### src/rtl/nmr_bstrm_simp_cnt.sv
// nmr_bstrm_simp_cnt
// -----------------------------------------------------------------------------
// SRAM-driven NMR bitstream sequencer. After START, it reads 32-bit command
// words from the pulse-program RAM, starting at address 0. For each word it
// holds OUT at the word's polarity for the programmed number of cycles. The
// sequence ends on a word with seq_end set, and DONE then stays high until
// the next accepted START.
//
// Word layout:
//   [31] pls_pol   [30] seq_end   [29] loop_sta   [28] loop_sto
//   [27:24] mux_sel (latched only)   [DATA_WIDTH-1:0] data
//
// Optional feature macro: BSTRM_LOOP_EN
//   When this macro is defined, the design supports one level of hardware
//   looping through the loop_sta and loop_sto bits. When it is undefined,
//   both loop bits are ignored, no loop registers are built, and the program
//   runs strictly in address order.
//
// Ports:
//   CLK          in   system clock, rising edge
//   RST          in   asynchronous active-low reset
//   START        in   level, sampled while idle or finished
//   DONE         out  high from sequence end until the next accepted START
//   OUT          out  bitstream output
//   SRAM_ADDR    out  RAM word address
//   SRAM_CS      out  RAM read strobe (high for both fetch cycles)
//   SRAM_RD_DAT  in   RAM read data, valid one cycle after the address
// -----------------------------------------------------------------------------
module nmr_bstrm_simp_cnt #(
    parameter int CMD_WIDTH       = 8,
    parameter int LOOP_WIDTH      = 24,
    parameter int SRAM_ADDR_WIDTH = 8,
    parameter int SRAM_DAT_WIDTH  = 32,
    parameter int DATA_WIDTH      = 24,
    parameter int MUX_WIDTH       = 16
) (
    input  logic                       CLK,
    input  logic                       RST,
    input  logic                       START,
    output logic                       DONE,
    output logic                       OUT,
    output logic [SRAM_ADDR_WIDTH-1:0] SRAM_ADDR,
    output logic                       SRAM_CS,
    input  logic [SRAM_DAT_WIDTH-1:0]  SRAM_RD_DAT
);

    localparam int MUX_BITS = $clog2(MUX_WIDTH);
    // The program counter lives in the RAM address space. CMD_WIDTH only has
    // to cover that space.
    localparam int UNUSED_CMD_WIDTH = CMD_WIDTH;

    typedef enum logic [1:0] {IDLE, FETCH, EXEC, END} state_t;

    state_t                      state_reg, state_next;
    logic                        fetch_second_reg;
    logic [SRAM_ADDR_WIDTH-1:0]  addr_reg;
    logic [DATA_WIDTH-1:0]       dur_cnt_reg;
    logic                        seq_end_reg;
    logic [MUX_BITS-1:0]         mux_sel_reg;
    logic                        out_reg;
    logic                        done_reg;

    // Field view of the word currently presented by the RAM
    logic                        w_pol, w_seq_end;
    logic [DATA_WIDTH-1:0]       w_data, w_dur;

    assign w_pol     = SRAM_RD_DAT[31];
    assign w_seq_end = SRAM_RD_DAT[30];
    assign w_data    = SRAM_RD_DAT[DATA_WIDTH-1:0];
    // A zero duration still costs one EXEC cycle.
    assign w_dur     = (w_data == '0) ? DATA_WIDTH'(1) : w_data;

    logic fetch_done, exec_last;
    assign fetch_done = (state_reg == FETCH) && fetch_second_reg;
    assign exec_last  = (state_reg == EXEC) && (dur_cnt_reg == DATA_WIDTH'(1));

    logic                        is_loop_sta;
    logic [SRAM_ADDR_WIDTH-1:0]  addr_after_exec;

`ifdef BSTRM_LOOP_EN
    logic [LOOP_WIDTH-1:0]       loop_cnt_reg, loop_cnt_dec, w_loop_cnt;
    logic [SRAM_ADDR_WIDTH-1:0]  loop_addr_reg;
    logic                        loop_sto_reg;

    // A loop_sta word that also carries seq_end runs as an ordinary final word.
    assign is_loop_sta     = SRAM_RD_DAT[29] && !w_seq_end;
    assign w_loop_cnt      = (LOOP_WIDTH'(w_data) == '0) ? LOOP_WIDTH'(1)
                                                         : LOOP_WIDTH'(w_data);
    assign loop_cnt_dec    = loop_cnt_reg - LOOP_WIDTH'(1);
    assign addr_after_exec = (loop_sto_reg && (loop_cnt_dec != '0))
                           ? loop_addr_reg : addr_reg + SRAM_ADDR_WIDTH'(1);

    always_ff @(posedge CLK or negedge RST) begin
        if (!RST) begin
            loop_cnt_reg  <= '0;
            loop_addr_reg <= '0;
            loop_sto_reg  <= 1'b0;
        end else begin
            if (fetch_done) begin
                if (is_loop_sta) begin
                    loop_cnt_reg  <= w_loop_cnt;
                    loop_addr_reg <= addr_reg + SRAM_ADDR_WIDTH'(1);
                end else begin
                    loop_sto_reg  <= SRAM_RD_DAT[28];
                end
            end
            // seq_end wins over loop_sto, so the count is left alone then.
            if (exec_last && !seq_end_reg && loop_sto_reg) begin
                loop_cnt_reg <= loop_cnt_dec;
            end
        end
    end
`else
    assign is_loop_sta     = 1'b0;
    assign addr_after_exec = addr_reg + SRAM_ADDR_WIDTH'(1);
`endif

    // FSM: state register
    always_ff @(posedge CLK or negedge RST) begin
        if (!RST) begin
            state_reg <= IDLE;
        end else begin
            state_reg <= state_next;
        end
    end

    // FSM: next state
    always_comb begin
        state_next = state_reg;
        case (state_reg)
            IDLE, END: if (START) state_next = FETCH;
            FETCH:     if (fetch_second_reg) state_next = is_loop_sta ? FETCH : EXEC;
            EXEC:      if (exec_last) state_next = seq_end_reg ? END : FETCH;
            default:   state_next = IDLE;
        endcase
    end

    // FSM: outputs
    always_comb begin
        SRAM_CS = (state_reg == FETCH);
    end

    assign SRAM_ADDR = addr_reg;
    assign OUT       = out_reg;
    assign DONE      = done_reg;

    // Datapath
    always_ff @(posedge CLK or negedge RST) begin
        if (!RST) begin
            fetch_second_reg <= 1'b0;
            addr_reg         <= '0;
            dur_cnt_reg      <= '0;
            seq_end_reg      <= 1'b0;
            mux_sel_reg      <= '0;
            out_reg          <= 1'b0;
            done_reg         <= 1'b0;
        end else begin
            case (state_reg)
                IDLE, END: begin
                    if (START) begin
                        done_reg         <= 1'b0;
                        addr_reg         <= '0;
                        fetch_second_reg <= 1'b0;
                    end
                end
                FETCH: begin
                    // The address is held for both strobe cycles. The word is
                    // taken on the second edge.
                    fetch_second_reg <= !fetch_second_reg;
                    if (fetch_second_reg) begin
                        mux_sel_reg <= SRAM_RD_DAT[24 +: MUX_BITS];
                        if (is_loop_sta) begin
                            addr_reg <= addr_reg + SRAM_ADDR_WIDTH'(1);
                        end else begin
                            out_reg     <= w_pol;
                            seq_end_reg <= w_seq_end;
                            dur_cnt_reg <= w_dur;
                        end
                    end
                end
                EXEC: begin
                    if (exec_last) begin
                        if (seq_end_reg) begin
                            out_reg  <= 1'b0;
                            done_reg <= 1'b1;
                        end else begin
                            addr_reg <= addr_after_exec;
                        end
                    end else begin
                        dur_cnt_reg <= dur_cnt_reg - DATA_WIDTH'(1);
                    end
                end
                default: ;
            endcase
        end
    end

    // The mux selection is kept for a future mux port. The loop bits have no
    // reader in a linear-only build.
    logic unused_bits;
    assign unused_bits = ^{SRAM_RD_DAT[29:28], mux_sel_reg, UNUSED_CMD_WIDTH[0]};

endmodule

### config.mk
export PLATFORM = asap7
export DESIGN_NAME = nmr_bstrm_simp_cnt
export DESIGN_NICKNAME = d
export VERILOG_FILES = /design/src/rtl/nmr_bstrm_simp_cnt.sv
export SDC_FILE = /design/constraint.sdc
export NUM_CORES = 1
export LEC_CHECK = 0
export ABC_CLOCK_PERIOD_IN_PS = 420
export BUFFER_PORTS_ARGS = -buffer_cell BUFx4_ASAP7_75t_R
export CAP_MARGIN = 20
export CELL_PAD_IN_SITES_DETAIL_PLACEMENT = 0
export CELL_PAD_IN_SITES_GLOBAL_PLACEMENT = 2
export CORE_ASPECT_RATIO = 1.5
export CORE_MARGIN = 1
export CORE_UTILIZATION = 34
export CORNER = WC
export DETAILED_ROUTE_END_ITERATION = 12
export HOLD_SLACK_MARGIN = 6.0
export PLACE_DENSITY = 0.74
export SYNTH_ARGS = -nofsm -noshare
export SYNTH_HDL_FRONTEND = slang
export SYNTH_SLANG_ARGS = --single-unit
### constraint.sdc
# times in ps, capacitances in fF
create_clock -name CLK -period 420 [get_ports CLK]
set_input_delay 42 -clock CLK [delete_from_list [all_inputs] [get_ports CLK]]
set_output_delay 42 -clock CLK [all_outputs]
set_load 1 [all_outputs]
==> results of run 1 <==
==> layer usage <==
metal	vias up	GRT usage	routed length [um]
M4	25	0.0180	59
M1	1321	-	-
M3	129	0.173	550
M2	1948	0.159	371
M5	0	0.0214	29
M7	-	0	0
M6	0	0	0
==> final cells by class <==
type                            count  share of cell area
Clock buffer                        7              0.0170
Tap cell                           96              0.0517
Inverter                           51              0.0418
Multi-Input combinational cell    187               0.397
Tie cell                           38              0.0307
Sequential cell                    38               0.266
Timing Repair Buffer              117               0.194
Clock inverter                      1             0.00135
==> through the flow <==
step | hold WS [ps] | instance area (sq um) | TNS [ps] | cells
after floorplan | 13.8 | 41.8 | -588 | 336
after global placement | 82.0 | 51.4 | -26.0 | 510
after detailed placement | 82.5 | 51.4 | -37.8 | 510
after CTS | 20.4 | 53.1 | 0 | 527
after global routing | 21.7 | 54.1 | -11.4 | 535
final | 22.5 | 54.1 | 0 | 535
==> power by group <==
part / leakage, nW / total, mW / switching, mW / internal (mW)
clock network: 17.8 / 0.0626 / 0.0294 / 0.0332
logic: 468 / 0.367 / 0.190 / 0.176
registers: 91.7 / 0.156 / 0.0223 / 0.133
total: 577 / 0.586 / 0.242 / 0.343
==> worst min-delay path, stage by stage <==
cell     delay (ps)
BUFx4            34
INVx1            12
AO21x1           27
AOI22x1          14
==> path summary, 6_finish.rpt <==
| kind | slack (ps) | cells after the start | from | endpoint |
|---|---|---|---|---|
| max in group asynchronous | 300 | 4 | RST | OUT$_DFFE_PN0P_ |
| worst min register to register | 100 | 2 | OUT$_DFFE_PN0P_ | OUT$_DFFE_PN0P_ |
| min in group asynchronous | 29 | 3 | RST | dur_cnt_reg[7]$_DFFE_PN0P_ |
| worst min-delay path | 23 | 4 | SRAM_RD_DAT[16] | dur_cnt_reg[16]$_DFFE_PN0P_ |
| worst max-delay path | 2 | 6 | dur_cnt_reg[11]$_DFFE_PN0P_ | SRAM_ADDR[5]$_DFFE_PN0P_ |
| worst max register to register | 2 | 6 | dur_cnt_reg[11]$_DFFE_PN0P_ | SRAM_ADDR[5]$_DFFE_PN0P_ |
==> cell usage in the layout (no fill, tap or decap), types with 4 or more instances in the layout <==
cell type,netlist,routed
NOR2x1,4,4
BUFx3,6,8
AOI22x1,18,18
BUFx4,0,44
OR4x1,6,6
AO32x1,14,14
BUFx6f,3,9
TIEHIx1,1,38
AND2x2,14,14
AOI21x1,11,11
BUFx2,12,60
AO22x1,4,4
AO21x1,20,19
AND4x2,1,4
OA21x2,7,7
OAI22x1,7,7
OR3x1,8,8
AND4x1,13,10
AND3x1,19,17
INVx1,50,49
DFFASRHQNx1,38,38
AND5x2,2,5
NAND2x1,11,11
==> timing repair <==
action,4_1_cts,5_1_grt
gates resized for setup,4,7
setup buffers,1,8
hold buffers,8,0
setup endpoints to repair,11,15
hold endpoints to repair,43,0
pin swaps,0,2
==> cell families (layout without fill, tap and decap cells) <==
family	count (synthesis)	count (layout)	synth area share
AND/OR/NAND/NOR	94	94	0.241
adder cells (fa/ha/maj)	1	1	0.00331
AO/OA/AOI/OAI	91	91	0.278
flip-flops	38	38	0.363
XOR/XNOR	1	1	0.00404
buffers and inverters	73	176	0.109
other	1	38	0.00110
==> impl_metrics.csv, run 1 <==
group,metric,value,unit
grt,grt_max_degree,39,
outcome,outcome,"complete, no violations",
routing,drc,0,
grt,grt_pass1_vias,3311,
logic_synthesis,synthFlopType,"DFFASRHQNx1",
sta,drv_slew,0,
sta,slew_headroom,0.537,
logic_synthesis,synth.cells.most_frequent,"INVx1, DFFASRHQNx1, AO21x1",
grt,track_usage,0.0772,
worst_setup_path,cp_slowest_cell,"DFFASRHQNx1",
floorplan,core,113,sq um
clock_network,clk_pin_slew,35,ps
final_layout,area_growth,36.3,%
final_layout,largest_reg_flops,24,
routing,wl_per_cell,1.89,um
logic_synthesis,ys_seq_elements,38,
sta,worst_slew_pin_slew,148,ps
routing,totalWireLength,1010,um
logic_synthesis,yosys.cell_types.count,37,
worst_setup_path,cp_cell_sequence,"AND4x2 > AND5x2 > AO21x2 > BUFx6f > AO21x1 > AND4x2",
routing,drtIter0Drc,70,
logic_synthesis,async_flop_share,1.00,
final_layout,regArea,14.4,sq um
grt,grt_overflow,0,
power_and_ir_drop,leakagePower,577,nW
floorplan,ioPinCount,46,
floorplan,rows,48,
floorplan,die_h,15.2,um
sta,fmax,2390,MHz
power_and_ir_drop,ir_drop,2.42,mV
sta,grt_setup_unrepaired,"true",
placed_design,routabilityCongestion,0.541,
logic_synthesis,syn-cell-area,39.7,sq um
sta,finClkSkew,5.49,ps
logic_synthesis,yosysTopAreaCell,"DFFASRHQNx1",
worst_setup_path,endpoint_kind,"register",
worst_setup_path,path_max_fanout,12,
worst_setup_path,path_buf_inv,1,
logic_synthesis,yosys.cell_count.top_type,"INVx1",
logic_synthesis,ys_warn_count,1,
worst_setup_path,critPathLaunchType,"register",
placed_design,io_buffer_count,39,
clock_network,clkSinkCount,38,
worst_setup_path,critical_path_class,"register to register",
routing,vias,3423,
clock_network,clockRootBuffer,"BUFx4",
final_layout,multiInputGateArea,21.5,sq um
power_and_ir_drop,p_per_area,10800,nW/um^2
clock_network,cts_tree,"built",
routing,firstDrtPassIters,2,
final_layout,finish.utilization,0.477,
worst_setup_path,crit_top_cell,"AND4x2",
hold_path,min_path_type,"primary input to register",
routing,postRouteAntennaNets,0,
logic_synthesis,netlist.area_leader.share,0.363,
logic_synthesis,netlist_instances,299,
sta,setup_violations,0,
final_layout,n_antenna_cell,0,
final_layout,final.fill_count,652,
placed_design,dpl_worst_slack,-10.8,ps
logic_synthesis,seq_area_frac_synth,0.363,
clock_network,cts_max_path_buffers,2,
logic_synthesis,synth.avg_cell_area,0.133,sq um
clock_network,numCtsBuffers,5,
sta,hold_viol,0,
floorplan,die_x,10.8,um
power_and_ir_drop,p_total,0.586,mW
sta,timing.final.crit_share,0.994,
sta,layout_min_cycle_time,418,ps
logic_synthesis,yosys-top-cells-area,"DFFASRHQNx1, AOI22x1, INVx1",
clock_network,clock_latency,82,ps
routing,viasPerCell,6.40,
placed_design,hpwl,765,um
final_layout,drive_gt1_frac,0.387,
worst_setup_path,crit_family,"simple AND/OR/NAND/NOR gates",
grt,grt_first_pass_wirelength,1590,um
sta,layout_setup_ws,2.35,ps
floorplan,start_util,0.350,
final_layout,num-nets-final,473,
clock_network,cts-htree-levels,2,
job,max_cap_viol_count,0,
worst_setup_path,cp_data_arrival_time,474,ps
floorplan,die_area,165,sq um
worst_setup_path,required,476,ps
worst_setup_path,cpPeakStageDelay,91,ps
No activity file was read; power rests on OpenSTA's default activity.
==> run 2: changes to the inputs <==
Settings changed: ABC_CLOCK_PERIOD_IN_PS 420 to 335.
Clock period 420 ps to 335 ps, I/O delays scaled along.
==> run 2 against run 1 <==
The flow now finishes with violations (setup timing). Critical path depth up 1. Sequential power up 25%. Global-route usage up 0.65 points. Setup slack worse by 91 ps. Flip-flop and latch count unchanged. Clock skew up 0.31 ps. Combinational power up 63%. Core utilization up 6.4 points. Final cell count up 11%. Die area unchanged. Non-clock buffer count up 57.
==> impl_metrics.csv, run 2 (synthesized netlist as in run 1, its figures left out) <==
group,metric,value,unit
sta,layout_min_cycle_time,424,ps
grt,grt_first_pass_wirelength,1720,um
worst_setup_path,cp_data_arrival_time,484,ps
final_layout,regArea,14.4,sq um
power_and_ir_drop,leakagePower,759,nW
clock_network,cts-htree-levels,2,
routing,vias,3696,
final_layout,final.fill_count,644,
sta,slew_headroom,0.690,
placed_design,io_buffer_count,39,
grt,grt_pass1_vias,3609,
clock_network,numCtsBuffers,5,
sta,setup_violations,38,
worst_setup_path,endpoint_kind,"register",
sta,hold_viol,0,
worst_setup_path,required,395,ps
sta,tns,-2655,ps
routing,postRouteAntennaNets,0,
final_layout,mostFrequentLayoutCell,"BUFx2",
hold_path,min_path_cells,3,
clock_network,cts_tree,"built",
sta,timing.final.crit_share,1.27,
floorplan,die_area,165,sq um
outcome,outcome,"complete, but fails checks",
sta,finClkSkew,5.80,ps
floorplan,die_x,10.8,um
worst_setup_path,critPathLaunchType,"register",
routing,totalWireLength,1080,um
routing,drtIter0Drc,70,
final_layout,area_growth,54.5,%
hold_path,min_path_type,"primary input to register",
floorplan,start_util,0.350,
power_and_ir_drop,ir_drop,3.97,mV
final_layout,layout_common_cells,"BUFx2, INVx1, BUFx4",
worst_setup_path,cpPeakStageDelay,123,ps
clock_network,clock_latency,81,ps
sta,grt_setup_unrepaired,"true",
final_layout,n_antenna_cell,0,
sta,layout_setup_ws,-89.1,ps
clock_network,clockRootBuffer,"BUFx4",
grt,grt_max_degree,39,
sta,drv_slew,0,
power_and_ir_drop,p_per_area,14000,nW/um^2
worst_setup_path,cp_cell_sequence,"BUFx6f > XOR2x2 > OR2x2 > BUFx6f > AND4x1 > AO21x1 > OA211x2",
worst_setup_path,crit_top_cell,"BUFx6f",
worst_setup_path,reg2reg_depth,7,
grt,track_usage,0.0837,
worst_setup_path,path_max_fanout,5,
final_layout,finish.utilization,0.541,
routing,m3_length,629,um
routing,wl_per_cell,1.83,um
routing,m2Wirelength,355,um
placed_design,hpwl,809,um
clock_network,cts_max_path_buffers,2,
outcome,violations,"setup timing",
grt,grt_overflow,0,
floorplan,ioPinCount,46,
clock_network,clk_pin_slew,37,ps
final_layout,drive_gt1_frac,0.480,
placed_design,routabilityCongestion,0.549,
worst_setup_path,cp_slowest_cell,"DFFASRHQNx1",
final_layout,largest_reg_flops,24,
worst_setup_path,critical_path_class,"register to register",
floorplan,die_h,15.2,um
routing,firstDrtPassIters,4,
final_layout,num-nets-final,530,
routing,viasPerCell,6.24,
sta,worst_slew_pin_slew,99.2,ps
floorplan,rows,48,
routing,drc,0,
final_layout,multiInputGateArea,22.5,sq um
routing,routed-wl-m4,63,um
clock_network,clkSinkCount,38,
job,max_cap_viol_count,0,
floorplan,core,113,sq um
sta,fmax,2360,MHz
run 2: worst max-delay path: cells and delay by family (launching register included):
| kind | cells | cell delay, ps |
|---|---|---|
| xor gates and xnor gates | 1 | 54 |
| DFF | 1 | 123 |
| AOI/OAI and AO/OA | 2 | 66 |
| buffers and inverters | 2 | 77 |
| and+or+nand+nor | 2 | 82 |
run 2: per-layer routing:
| layer | share of wire | up-vias | GRT usage |
|---|---|---|---|
| M7 | 0 | - | 0 |
| M6 | 0 | 0 | 0 |
| M5 | 0.032 | 0 | 0.0252 |
| M4 | 0.058 | 26 | 0.0185 |
| M3 | 0.58 | 145 | 0.200 |
| M2 | 0.33 | 2090 | 0.155 |
| M1 | - | 1435 | - |
run 2: path summary, 6_finish.rpt:
| kind | from | slack, ps | to |
|---|---|---|---|
| min | SRAM_RD_DAT[30] | 13 | seq_end_reg$_DFFE_PN0P_ |
| max in group asynchronous | RST | 270 | seq_end_reg$_DFFE_PN0P_ |
| max | state_reg[1]$_DFFE_PN0P_ | -89 | SRAM_ADDR[4]$_DFFE_PN0P_ |
| min reg2reg | OUT$_DFFE_PN0P_ | 101 | OUT$_DFFE_PN0P_ |
| min in group asynchronous | RST | 28 | dur_cnt_reg[7]$_DFFE_PN0P_ |
| max reg2reg | state_reg[1]$_DFFE_PN0P_ | -89 | SRAM_ADDR[4]$_DFFE_PN0P_ |
run 2: area by class of cell:
type / instances / share of cell area
flip-flops and latches: 38 / 0.235
well taps: 96 / 0.0457
clock buffers: 6 / 0.0112
inverters: 51 / 0.0388
multi-input cells: 187 / 0.366
tie cells: 38 / 0.0271
clock inverters: 2 / 0.00238
repair buffers: 174 / 0.274
run 2: power breakdown:
| group | internal (mW) | switching [mW] |
|---|---|---|
| combinational | 0.320 | 0.278 |
| sequential | 0.167 | 0.0278 |
| clock | 0.0309 | 0.0362 |
run 2: what timing repair did:
item	CTS	global route
hold buffers	8	0
setup buffers	24	9
pin swaps	26	19
setup endpoints to repair	40	40
cloned	4	0
hold endpoints to repair	43	0
run 2: per-stage QoR:
stage / hold WS, ps / cell area [sq um] / total power [mW] / setup WS (ps) / cells
final: 12.6 / 61.3 / 0.861 / -89.1 / 592
after global routing: 7.78 / 61.3 / 0.894 / -94.7 / 592
after CTS: 11.9 / 59.9 / 0.844 / -88.3 / 584
after detailed placement: 72.3 / 53.7 / 0.674 / -97.5 / 540
after global placement: 72.6 / 53.7 / 0.672 / -93.3 / 540
after floorplan: 5.25 / 42.0 / 0.537 / -118 / 336
